==> src/rtl/pc_seq_ctrl.sv <==
// rtl/pc_seq_ctrl.sv - next-PC sequencing control with stall-tolerant redirect hold (optional PC_REDIRECT_CNT_EN counter)
module pc_seq_ctrl (
  input  logic        clk,
  input  logic        rst,
  input  logic        stall,
  input  logic        valid_e,
  input  logic        jump_e,
  input  logic        jr_e,
  input  logic        branch_e,
  input  logic        taken_e,
  output logic [1:0]  pc_sel,
  output logic        pc_we,
  output logic        flush_fd,
  output logic        redirect_pend,
  output logic [15:0] redirect_cnt
);

  localparam logic [1:0] ST_BOOT = 2'd0;
  localparam logic [1:0] ST_RUN  = 2'd1;
  localparam logic [1:0] ST_HOLD = 2'd2;

  localparam logic [1:0] SEL_SEQ = 2'b00;
  localparam logic [1:0] SEL_J   = 2'b01;
  localparam logic [1:0] SEL_JR  = 2'b10;
  localparam logic [1:0] SEL_BR  = 2'b11;

  logic [1:0] r_state;
  logic [1:0] w_next_state;
  logic [1:0] r_held_sel;
  logic       w_req;
  logic [1:0] w_req_sel;

  // Redirect request from E and its select, JR winning over J over taken branch
  always_comb begin
    w_req = valid_e & (jr_e | jump_e | (branch_e & taken_e));
    if (jr_e)
      w_req_sel = SEL_JR;
    else if (jump_e)
      w_req_sel = SEL_J;
    else
      w_req_sel = SEL_BR;
  end

  // Output decode and next state; a redirect commits in the same cycle unless stalled
  always_comb begin
    w_next_state  = r_state;
    pc_sel        = SEL_SEQ;
    pc_we         = 1'b0;
    flush_fd      = 1'b0;
    redirect_pend = 1'b0;
    case (r_state)
      ST_RUN: begin
        if (w_req) begin
          pc_sel = w_req_sel;
          if (!stall) begin
            pc_we    = 1'b1;
            flush_fd = 1'b1;
          end else begin
            w_next_state = ST_HOLD;
          end
        end else begin
          pc_we = ~stall;
        end
      end
      ST_HOLD: begin
        pc_sel        = r_held_sel;
        redirect_pend = 1'b1;
        if (!stall) begin
          pc_we        = 1'b1;
          flush_fd     = 1'b1;
          w_next_state = ST_RUN;
        end
      end
      default: begin
        // BOOT (and any unused encoding): keep F/D flushed, PC frozen
        flush_fd     = 1'b1;
        w_next_state = ST_RUN;
      end
    endcase
  end

  // State register; reset lands in BOOT so the first released cycle is BOOT
  always_ff @(posedge clk or posedge rst) begin
    if (rst)
      r_state <= ST_BOOT;
    else
      r_state <= w_next_state;
  end

  // Held select: captured when a redirect meets a stall, cleared when it commits
  always_ff @(posedge clk or posedge rst) begin
    if (rst)
      r_held_sel <= SEL_SEQ;
    else if ((r_state == ST_RUN) && w_req && stall)
      r_held_sel <= w_req_sel;
    else if ((r_state == ST_HOLD) && !stall)
      r_held_sel <= SEL_SEQ;
  end

`ifdef PC_REDIRECT_CNT_EN
  logic        w_commit;
  logic [15:0] r_redirect_cnt;

  assign w_commit = pc_we & flush_fd & (r_state != ST_BOOT);

  // Saturating count of committed redirects
  always_ff @(posedge clk or posedge rst) begin
    if (rst)
      r_redirect_cnt <= 16'h0000;
    else if (w_commit && (r_redirect_cnt != 16'hFFFF))
      r_redirect_cnt <= r_redirect_cnt + 16'h0001;
  end

  assign redirect_cnt = r_redirect_cnt;
`else
  assign redirect_cnt = 16'h0000;
`endif

endmodule

==> config.mk <==
export PLATFORM = ihp-sg13g2
export DESIGN_NAME = pc_seq_ctrl
export DESIGN_NICKNAME = d
export VERILOG_FILES = /design/src/rtl/pc_seq_ctrl.sv
export SDC_FILE = /design/constraint.sdc
export NUM_CORES = 1
export LEC_CHECK = 0
export BUFFER_PORTS_ARGS = -buffer_cell sg13g2_buf_1
export CORE_AREA = 20 20 83 86
export CTS_CLUSTER_SIZE = 4
export DETAILED_ROUTE_END_ITERATION = 16
export DIE_AREA = 0 0 103 106
export SKIP_LAST_GASP = 1
export SLEW_MARGIN = 20
export SYNTH_ARGS = -nofsm -noshare
export SYNTH_HDL_FRONTEND = slang
export SYNTH_SLANG_ARGS = --single-unit
==> constraint.sdc <==
create_clock -name clk -period 1.4 [get_ports clk]
set_clock_uncertainty 0.15 [all_clocks]
set_input_delay 0.07 -clock clk [delete_from_list [all_inputs] [get_ports clk]]
set_output_delay 0.07 -clock clk [all_outputs]
set_load 0.02 [all_outputs]
Yosys cells after proc, flatten, opt, wreduce, memory -nomap -nowiden
Index checks and enable logic that the tools add are counted.

cells by class
  multiplexer cells = 16
  reductions and logical operators = 6
  equal/unequal tests = 5
  bitwise gates (word level) = 5

operators with widths
  cell                                                 count
  2-to-1 mux 2 bit                                     8
  one-hot mux 2 bit (2 select lines)                   2
  != test 2 bit, second input constant                 3
  2-to-1 mux 1 bit                                     4
  one-hot mux 1 bit (2 select lines)                   2
  logical AND 1 bit                                    3
  AND reduction 3 bit                                  1
  AND 1 bit                                            2
  equality test 2 x 1 -> 1 bit, second input constant  1
  equality test 2 bit, second input constant           1
  bitwise OR 1 bit                                     2
  nonzero test 2 bit                                   1
  logical NOT 1 bit                                    1
  inverter 1 bit                                       1

storage, ports and cells
  input bits = 8
  logic and storage cells = 34
  bits in registers = 4

Longest topological paths before layout
Gate-level depths: netlist of the first run.

  depth after elaboration = 6
  gate-level depth with buffers = 5
  depth with buffers taken out = 4

Worst setup path before layout of the first run
No wires, ideal clock.

  path kind = register to register
  start = register r_state[1]
  end = register r_held_sel[1]
  arrival = 0.633 ns
  cell stages (with the launch flop) = 5
  setup time = 0.121 ns
  required time = 1.129 ns
  slack = 0.496 ns
  buffers on the path = 0
  cell sequence = dfrbpq_1 > nand2b_1 > a21oi_2 > and4_1 > nor3_2

between the ends
  longest elaborated chain between the ends = 4
  elaborated cells between the ends (all ways) = 7
  classes of those cells = 2 x eq/ne; 1 x mux; 4 x reduce/logical

RTL lines
  what                                                    RTL line  source
  start: declaration                                      27        logic [1:0] r_state;
  start signal: assignment                                87        r_state <= w_next_state;
  equality test 2 x 1 -> 1 bit                            94        else if ((r_state == ST_RUN) && w_req && stall)
  logical AND 1 bit (2 in series)                         94
  2-to-1 mux 2 bit or nonzero test 2 bit (tied branches)  -
  end signal: assignment                                  95        r_held_sel <= w_req_sel;
  end: declaration                                        29        logic [1:0] r_held_sel;

Several ways; a longest one is shown, not always the timed one.
A chain may end at the register's enable or synchronous reset.

Final worst setup path of the first run
  start = register r_state[1]
  end = output pc_sel[0]

between the ends
  longest elaborated chain between the ends = 2
  elaborated cells between the ends (all ways) = 3
  classes of those cells = 2 x eq/ne; 1 x mux

RTL lines
  what                                                                 RTL line  source
  equality test 2 bit or equality test 2 x 1 -> 1 bit (tied branches)  51        case (r_state)
  one-hot mux 2 bit (2 select lines) *                                 51
  end: declaration                                                     11        output logic [1:0] pc_sel,

Every way passes the cells marked *; elsewhere a longest branch is shown, timed or not.

==> summary.md, run 1 <==
| Metric | Value |
|---|---|
| Ant diodes | `0` |
| Root buf cell | `buf_2` |
| Share of cells above drive strength 1 | `0.0882` |
| Pin count of the biggest net entering global routing | `9` |
| Core Box Area | `around 3800 um2` |
| DP Wirelength | `approximately 1300 um` |
| Vias in the first global route | `approximately 330` |
| Syn. warnings | `1` |
| Worst Path Required | `around 1.2 ns` |
| Die Ht | `roughly 110 um` |
| Wire length on Metal2 | `roughly 740 um` |
| Gpl congestion | `roughly 0.51` |
| Routed vias | `just over 300` |
| Leak | `0.189 uW` |
| # Post-CTS Setup Buffers | `0` |
| Ratio of final minimum period to clock period | `0.804` |
| Final setup TNS | `0 ns` |
| Post-DR wirelength/cell | `between 20 and 25 um` |
| CTS Buffer Depth | `2` |
| #FFs+latches synth | `4` |
| Comb power frac | `0.245` |
| Post-synthesis sequential area ratio | `0.303` |
| Clk sinks | `4` |
| Mapped Cells | `54` |
| Slew HR | `0.946` |
| Clk pin slew, worst setup/hold paths | `approximately 0.030 ns` |
| Total Die Area | `about 11000 um2` |
| Worst Setup Path Type | `flop to primary output` |
| Netlist cell types | `17` |
| Cts bufs inserted | `3` |
| P&R area growth vs syn | `16.2%` |
| Drt first pass iters | `4` |
| Die W | `just over 100 um` |
| Initial antenna violation count | `0` |
| Iter 0 DRT Violations | `18` |
| Max Freq | `roughly 900 MHz` |
| Psw | `93.5 uW` |
| PostCTS Resize Cnt | `0` |
| Via/cell ratio | `between 4 and 5` |
| # Max-Cap Violations | `0` |
| TritonCTS clock tree | `done` |
| Final #Nets | `78` |
| DRC violations left | `0` |
| Routed wl Metal3 | `about 750 um` |
| Post-Syn Area | `~650 um2` |
| Crit path launch type | `flop` |
| Final core utilization | `0.200` |
| Reg power frac | `0.552` |
| GRT Total Usage | `0.0205` |
| P_int | `250 uW` |
| # H-tree levels | `1` |
| Hold Path Class | `primary input to asynchronous set/reset pin` |
| Final Hold Viols | `0` |
| Run status | `complete, no violations` |
| DP Area | `slightly above 700 um2` |
| Final setup violation count | `0` |
| Crit Path Max Fanout | `7` |
| Final Instance Area | `753 um2` |
| Worst-Skew Late Latency | `0.14 ns` |
| Crit path time final | `around 1.1 ns` |
| Global-route wire length before repair | `2170 um` |
| Mean post-synth cell area | `approximately 12 um2` |
| Final slew viol count | `0` |
| Sw Share | `0.272` |
| Power per cell area | `about 460 nW/um2` |
| Grt ovf | `0` |
| Cts hold-fix bufs | `0` |
| Port Buf Inserts | `12` |
| CP Capture Type | `primary output` |
| Clk pwr share | `0.203` |
| Initial core utilization | `0.172` |
| Max-fanout violation count | `0` |
| Peak supply drop | `0.00137 V` |
| RSZ-0062 raised after global routing | `no` |
| Number of I/O pins | `29` |
| WL Metal4 | `roughly 6 um` |
| Final WL | `around 1500 um` |
| Tap Cells | `0` |
| Slew @ Worst Pin | `~0.14 ns` |
| Antenna-violating nets left | `0` |
| Worst EP arrival | `0.91 ns` |
| Num rows | `16` |
cells in the final DEF, fill, tap and decap left out:
| cell | count |
|---|---|
| tielo | 16 |
| buf_1 | 14 |
| a21oi_1 | 6 |
| nand2b_1 | 4 |
| dfrbpq_1 | 4 |
| nor2_1 | 3 |
| nand2_1 | 3 |
| nor2b_1 | 3 |
| buf_2 | 3 |
| and4_1 | 2 |
| nor3_2 | 2 |
| nand3b_1 | 2 |
| o21ai_1 | 2 |
| a21oi_2 | 1 |
| a22oi_1 | 1 |
| xnor2_1 | 1 |
| inv_1 | 1 |
sequential cells by signal, indices dropped and copies added (netlist names):
name	cells
r_held_sel	2
r_state	2
final timing paths:
check,startpoint,endpoint,slack (ns),depth (start not counted)
min in group clk,jr_e,r_held_sel[0],0.09,3
setup / recovery,r_state[1],pc_sel[0],0.27,5
setup reg to reg,r_state[1],r_held_sel[0],0.42,4
max in group asynchronous,rst,r_held_sel[0],1.03,2
hold / removal,rst,r_state[0],0.05,2
hold reg to reg,r_held_sel[0],r_held_sel[0],0.18,2
per-layer routing:
metal,track usage,up-vias,part of all wire
Metal5,0,-,0
Metal4,0,0,0.0040
Metal3,0.0362,2,0.50
Metal2,0.0474,129,0.49
Metal1,-,177,-
final cells by class:
type / count / area (um2)
Fill cell: 279 / 3020
Multi-Input combinational cell: 30 / 307
Sequential cell: 4 / 196
Tie cell: 16 / 116
Timing Repair Buffer: 14 / 102
Clock buffer: 3 / 27.2
Inverter: 1 / 5.44
logic make-up (layout without fill, tap and decap cells):
group / after synthesis / in the layout / synth area share
AND/OR/NAND/NOR: 19 / 19 / 0.300
buffers and inverters: 19 / 18 / 0.213
AO/OA/AOI/OAI: 10 / 10 / 0.151
flip-flops: 4 / 4 / 0.303
other: 1 / 16 / 0.0112
XOR/XNOR: 1 / 1 / 0.0224
cells in the mapped netlist, drive strengths merged:
cell type,instances,share of area
nor2b,3,0.042
dfrbpq,4,0.30
nand2,3,0.034
a21oi,7,0.11
o21ai,2,0.028
and4,2,0.045
nand2b,4,0.056
nor3,2,0.050
nor2,3,0.034
a22oi,1,0.017
nand3b,2,0.039
inv,1,0.0084
tielo,1,0.011
buf,18,0.20
xnor2,1,0.022
worst max-delay path, cell delays in order (launching register included):
cell and delay [ns]:
dfrbpq_1 0.22, nand2b_1 0.11, a21oi_2 0.13, nand3b_1 0.11, o21ai_1 0.05, buf_1 0.14
stage by stage:
step | std cells | hold slack (ns) | setup slack (ns) | total power, uW
3_3_place_gp | 65 | 0.164 | 0.436 | 273
5_1_grt | 68 | 0.0571 | 0.181 | 363
3_5_place_dp | 65 | 0.162 | 0.415 | 274
6_report | 68 | 0.0454 | 0.274 | 344
2_1_floorplan | 69 | 0.101 | 0.496 | 263
4_1_cts | 68 | 0.0461 | 0.260 | 346
power by group through the flow:
stage               registers [uW]  logic, uW  clock network, uW
floorplan                      187       75.5                  0
global placement               190       83.2                  0
detailed placement             191       83.6                  0
CTS                            189       84.1               72.4
global route                   191       95.5               76.5
finish                         190       84.4               69.9
No activity file was read; power rests on OpenSTA's default activity.
==> run 2, diff against run 1 <==
- clock period: 1.4 -> 1 ns (I/O delays scaled with it)
==> summary.md, run 2 (synthesis gave the netlist of run 1 again) <==
| Metric | Value |
|---|---|
| Iter 0 DRT Violations | `25 (was 18)` |
| Peak supply drop | `0.00284 V (was 0.00137 V)` |
| Worst Path Buf+Inv | `1 (unchanged)` |
| Pin count of the biggest net entering global routing | `9 (unchanged)` |
| Critical-path cell list | `nand2b_1, a21oi_2, nand3b_1, o21ai_1, buf_2 (was nand2b_1, a21oi_2, nand3b_1, o21ai_1, buf_1)` |
| Clk sinks | `4 (unchanged)` |
| Hold Path Class | `primary input to asynchronous set/reset pin (unchanged)` |
| DRC violations left | `0 (unchanged)` |
| Grt ovf | `0 (unchanged)` |
| DP Wirelength | `1390 um (was 1310 um)` |
| Run status | `complete, no violations (unchanged)` |
| Most frequent cells in the layout | `tielo, buf_1, buf_2, a21oi_1, nand2b_1 (was tielo, buf_1, a21oi_1, nand2b_1, dfrbpq_1)` |
| Num rows | `16 (unchanged)` |
| Commonest non-fill, non-tap cell in the layout | `tielo (unchanged)` |
| Final Hold Viols | `0 (unchanged)` |
| Final Non-Filler Cells | `71 (was 68)` |
| Cts hold-fix bufs | `0 (unchanged)` |
| Die W | `103 um (unchanged)` |
| Global-route wire length before repair | `2390 um (was 2170 um)` |
| Critical Path Source | `r_state[1] (unchanged)` |
| Core Box Area | `3770 um2 (unchanged)` |
| Worst Path Required | `0.80 ns (was 1.18 ns)` |
| Worst Setup Path Type | `flop to primary output (unchanged)` |
| Crit Path Max Fanout | `4 (was 7)` |
| Antenna-violating nets left | `0 (unchanged)` |
| Initial antenna violation count | `0 (unchanged)` |
| Share of cells above drive strength 1 | `0.169 (was 0.0882)` |
| Tap Cells | `0 (unchanged)` |
| Number of I/O pins | `29 (unchanged)` |
| FF-to-FF setup slack | `0.03 ns (was 0.42 ns)` |
| CP Capture Type | `primary output (unchanged)` |
| End of the worst register-to-register path | `r_held_sel[1] (was r_held_sel[0])` |
| Slew @ Worst Pin | `0.113 ns (was 0.136 ns)` |
| Max-fanout violation count | `0 (unchanged)` |
| CTS Buffer Depth | `2 (unchanged)` |
| Ant diodes | `0 (unchanged)` |
| Power per cell area | `623 nW/um2 (was 457 nW/um2)` |
| Via/cell ratio | `4.46 (was 4.53)` |
| Routed vias | `317 (was 308)` |
| Gpl congestion | `0.507 (was 0.508)` |
| Clk pin slew, worst setup/hold paths | `0.03 ns (about the same)` |
| P&R area growth vs syn | `21.3% (was 16.2%)` |
| Leak | `0.185 uW (was 0.189 uW)` |
| Final worst slack | `0.0173 ns (was 0.274 ns)` |
| GRT Total Usage | `0.0228 (was 0.0205)` |
| Crit path launch type | `flop (unchanged)` |
| # H-tree levels | `1 (unchanged)` |
| TritonCTS clock tree | `done (unchanged)` |
| Final Instance Area | `786 um2 (was 753 um2)` |
| Slew HR | `0.955 (was 0.946)` |
| Final WL | `1620 um (was 1500 um)` |
| Port Buf Inserts | `12 (unchanged)` |
| Vias in the first global route | `354 (was 328)` |
| # Max-Cap Violations | `0 (unchanged)` |
| Worst R2R Start | `r_state[1] (unchanged)` |
| DP Area | `735 um2 (was 726 um2)` |
| Biggest regs | `r_held_sel (2), r_state (2) (unchanged)` |
| Crit path time final | `roughly 0.98 ns` |
| Die Ht | `106 um (unchanged)` |
| Initial core utilization | `0.172 (unchanged)` |
| Drt first pass iters | `4 (unchanged)` |
| Final setup violation count | `0 (unchanged)` |
| Root buf cell | `buf_2 (unchanged)` |
| Crit-path leading delay family | `simple AND/OR/NAND/NOR gates (was flip-flops)` |
| CP peak stage delay | `0.18 ns (was 0.22 ns)` |
| DP Worst Slack | `0.0828 ns (was 0.415 ns)` |
| Ratio of final minimum period to clock period | `0.983` |
| Total Die Area | `10900 um2 (unchanged)` |
| Post-DR wirelength/cell | `22.8 um (was 22.1 um)` |
| Final slew viol count | `0 (unchanged)` |
| Dpl cells | `66 (was 65)` |
| Max Freq | `around 1000 MHz` |
| Cts bufs inserted | `3 (unchanged)` |
| Final #Nets | `81 (was 78)` |
| Worst EP arrival | `0.78 ns (was 0.91 ns)` |
| RSZ-0062 raised after global routing | `yes (was no)` |
| Worst-Skew Late Latency | `0.13 ns (was 0.14 ns)` |
| CP max stage cell | `dfrbpq_2 (was dfrbpq_1)` |
| Reg2Reg Depth | `5 (was 4)` |
run 2: changes by cell type in the layout (fill, tap and decap cells not counted), sizes merged:
cell | before | now
buf | 17 | 20
run 2: area by class of cell:
cell class | instances | area (um2)
Fill cell | 290 | 2990
Sequential cell | 4 | 198
Multi-Input combinational cell | 30 | 307
Inverter | 1 | 5.44
Tie cell | 16 | 116
Clock buffer | 3 | 27.2
Timing Repair Buffer | 17 | 132
run 2: how the worst max path moves through the flow:
stage	endpoint	slack, ns	cells after the start
2_1_floorplan	r_held_sel[1]	0.1	4
3_3_place_gp	r_held_sel[1]	0.10	4
3_5_place_dp	r_held_sel[0]	0.08	4
4_1_cts	pc_sel[0]	0.02	5
5_1_grt	pc_sel[0]	-0.06	5
6_report	pc_sel[0]	0.02	5
run 2: metal layers:
layer,GRT usage,wire [um]
Metal2,0.0538,821
Metal5,0,0
Metal4,0,15
Metal3,0.0395,779
run 2: where the power goes:
group	internal, uW	switching (uW)	total [uW]
clock	58.3	36.2	94.7
combinational	48.5	81.4	130
sequential	251	13.7	265
total	358	131	489
run 2: metrics by stage:
| step | hold slack [ns] | setup TNS, ns | power, uW | util |
|---|---|---|---|---|
| after floorplan | 0.0812 | 0 | 368 | - |
| after global placement | 0.165 | 0 | 384 | 0.195 |
| after detailed placement | 0.168 | 0 | 386 | 0.195 |
| after CTS | 0.0375 | 0 | 486 | 0.207 |
| after global routing | 0.0535 | -0.134 | 519 | 0.208 |
| final | 0.0357 | 0 | 489 | 0.208 |
run 2: timing repair:
action | CTS | global route
setup endpoints to repair | 2 | 7
gates resized for setup | 2 | 3
setup buffers | 2 | 0
pin swaps | 0 | 2
==> run 3, diff against run 2 <==
- ABC_CLOCK_PERIOD_IN_PS: not set -> 1000
- CTS_BUF_LIST: not set -> sg13g2_buf_4 sg13g2_buf_8 sg13g2_buf_16
==> summary.md, run 3 (synthesis gave the netlist of run 1 again) <==
| Metric | Value |
|---|---|
| Run status | `finished, violations left (was complete, no violations)` |
| Failing checks | `setup timing` |
| Die Ht | `106 um (unchanged)` |
| Vias in the first global route | `354 (unchanged)` |
| Crit path time final | `1.00 ns (was 0.983 ns)` |
| Worst Path Required | `0.80 ns (about the same)` |
| Most frequent cells in the layout | `tielo, buf_1, a21oi_1, buf_2, nand2b_1 (was tielo, buf_1, buf_2, a21oi_1, nand2b_1)` |
| Leak | `0.185 uW (about the same)` |
| Clk pin slew, worst setup/hold paths | `0.03 ns (about the same)` |
| Via/cell ratio | `4.46 (unchanged)` |
| Peak supply drop | `0.00479 V (was 0.00284 V)` |
| Ratio of final minimum period to clock period | `1.00 (was 0.983)` |
| Number of I/O pins | `29 (unchanged)` |
| Num rows | `16 (unchanged)` |
| Worst-Skew Late Latency | `0.15 ns (was 0.13 ns)` |
| Final worst slack | `-0.000862 ns (was 0.0173 ns)` |
| Commonest non-fill, non-tap cell in the layout | `tielo (unchanged)` |
| Port Buf Inserts | `12 (unchanged)` |
| Slew HR | `0.954 (was 0.955)` |
| Final #Nets | `81 (unchanged)` |
| Global-route wire length before repair | `2380 um (was 2390 um)` |
| Hold Worst Slack | `0.0168 ns (was 0.0357 ns)` |
| TritonCTS clock tree | `done (unchanged)` |
| Share of cells above drive strength 1 | `0.183 (was 0.169)` |
| Drt first pass iters | `2 (was 4)` |
| Slew @ Worst Pin | `0.115 ns (was 0.113 ns)` |
| Antenna-violating nets left | `0 (unchanged)` |
| Hold Path Class | `primary input to asynchronous set/reset pin (unchanged)` |
| Worst EP arrival | `0.80 ns (was 0.78 ns)` |
| # H-tree levels | `1 (unchanged)` |
| P&R area growth vs syn | `24.1% (was 21.3%)` |
| Biggest regs | `r_held_sel (2), r_state (2) (unchanged)` |
| Initial antenna violation count | `0 (unchanged)` |
| Max Freq | `999 MHz (was 1020 MHz)` |
| Initial core utilization | `0.172 (unchanged)` |
| Filler cells | `285 (was 290)` |
| Area taken by multi-input logic gates | `307 um2 (unchanged)` |
| Worst Setup Path Type | `flop to primary output (unchanged)` |
| Clk sinks | `4 (unchanged)` |
| Final slew viol count | `0 (unchanged)` |
| Final WL | `1610 um (was 1620 um)` |
| Routed vias | `317 (unchanged)` |
| GRT Total Usage | `0.0225 (was 0.0228)` |
| Ant diodes | `0 (unchanged)` |
| Pin count of the biggest net entering global routing | `9 (unchanged)` |
| Gpl congestion | `0.507 (unchanged)` |
| DP Wirelength | `1390 um (unchanged)` |
| Sequential cell area | `198 um2 (unchanged)` |
| Grt ovf | `0 (unchanged)` |
| Total Die Area | `10900 um2 (unchanged)` |
| Tap Cells | `0 (unchanged)` |
| Power per cell area | `675 nW/um2 (was 623 nW/um2)` |
| Crit path launch type | `flop (unchanged)` |
| CTS Buffer Depth | `2 (unchanged)` |
| Post-DR wirelength/cell | `22.6 um (was 22.8 um)` |
| Cts hold-fix bufs | `0 (unchanged)` |
| Root buf cell | `buf_4 (was buf_2)` |
| Final Non-Filler Cells | `71 (unchanged)` |
| Final Hold Viols | `0 (unchanged)` |
| Crit Path Max Fanout | `4 (unchanged)` |
| Dpl cells | `66 (unchanged)` |
| # Max-Cap Violations | `0 (unchanged)` |
| Cts bufs inserted | `3 (unchanged)` |
| Die W | `103 um (unchanged)` |
| Core Box Area | `3770 um2 (unchanged)` |
| RSZ-0062 raised after global routing | `yes (unchanged)` |
| DRC violations left | `0 (unchanged)` |
| Final setup violation count | `1 (was 0)` |
| CP Capture Type | `primary output (unchanged)` |
| Max-fanout violation count | `0 (unchanged)` |
| Iter 0 DRT Violations | `24 (was 25)` |
run 3: cell types whose count changed in the layout (fill, tap and decap cells not counted):
| cell | delta |
|---|---|
| buf_4 | +3 |
| buf_2 | -2 |
| buf_1 | -1 |
run 3: worst max-delay path: stages (launching register included):
cell and delay (ns):
dfrbpq_2 0.18, nand2b_1 0.09, a21oi_2 0.10, nand3b_1 0.11
o21ai_1 0.05, buf_2 0.12
run 3: what timing repair did:
| action | 4_1_cts | 5_1_grt |
|---|---|---|
| hold endpoints to repair | 0 | 0 |
| pin swaps | 0 | 2 |
| gates resized for setup | 2 | 4 |
| endpoints found under the setup margin | 2 | 7 |
| setup buffers | 2 | 0 |
run 3: layout make-up:
type,instances,share of cell area
Timing Repair Buffer,17,0.167
Multi-Input combinational cell,30,0.381
Clock buffer,3,0.0542
Sequential cell,4,0.246
Inverter,1,0.00677
Tie cell,16,0.144
run 3: path summary, 6_finish.rpt:
kind	slack [ns]	depth (start not counted)	end	start
setup / recovery	-0.0009	5	pc_sel[0]	r_state[1]
min in group clk	0.04	3	r_held_sel[0]	stall
max in group asynchronous	0.66	2	r_state[0]	rst
hold reg to reg	0.18	2	r_held_sel[1]	r_held_sel[1]
setup reg to reg	0.02	5	r_held_sel[1]	r_state[1]
hold / removal	0.02	2	r_state[1]	rst
run 3: report_power, final:
part           switching, uW  internal [uW]  total, uW
combinational           81.4           49.5        131
sequential              13.8            251        265
clock                   38.4            109        147
run 3: per-layer routing:
metal | GRT usage | wire (um) | vias up
Metal3 | 0.0395 | 777 | 0
Metal5 | 0 | 0 | -
Metal2 | 0.0524 | 828 | 132
Metal1 | - | - | 185
Metal4 | 0 | 0 | 0
run 3: through the flow:
stage          utilization  cell area, um2  power [uW]  worst slack, ns  setup TNS (ns)
2_1_floorplan            -             757         368           0.0961               0
3_3_place_gp         0.195             735         384            0.100               0
3_5_place_dp         0.195             735         386           0.0828               0
4_1_cts              0.211             797         539          0.00281               0
5_1_grt              0.213             804         574          -0.0662          -0.160
6_report             0.213             804         543        -0.000862       -0.000862
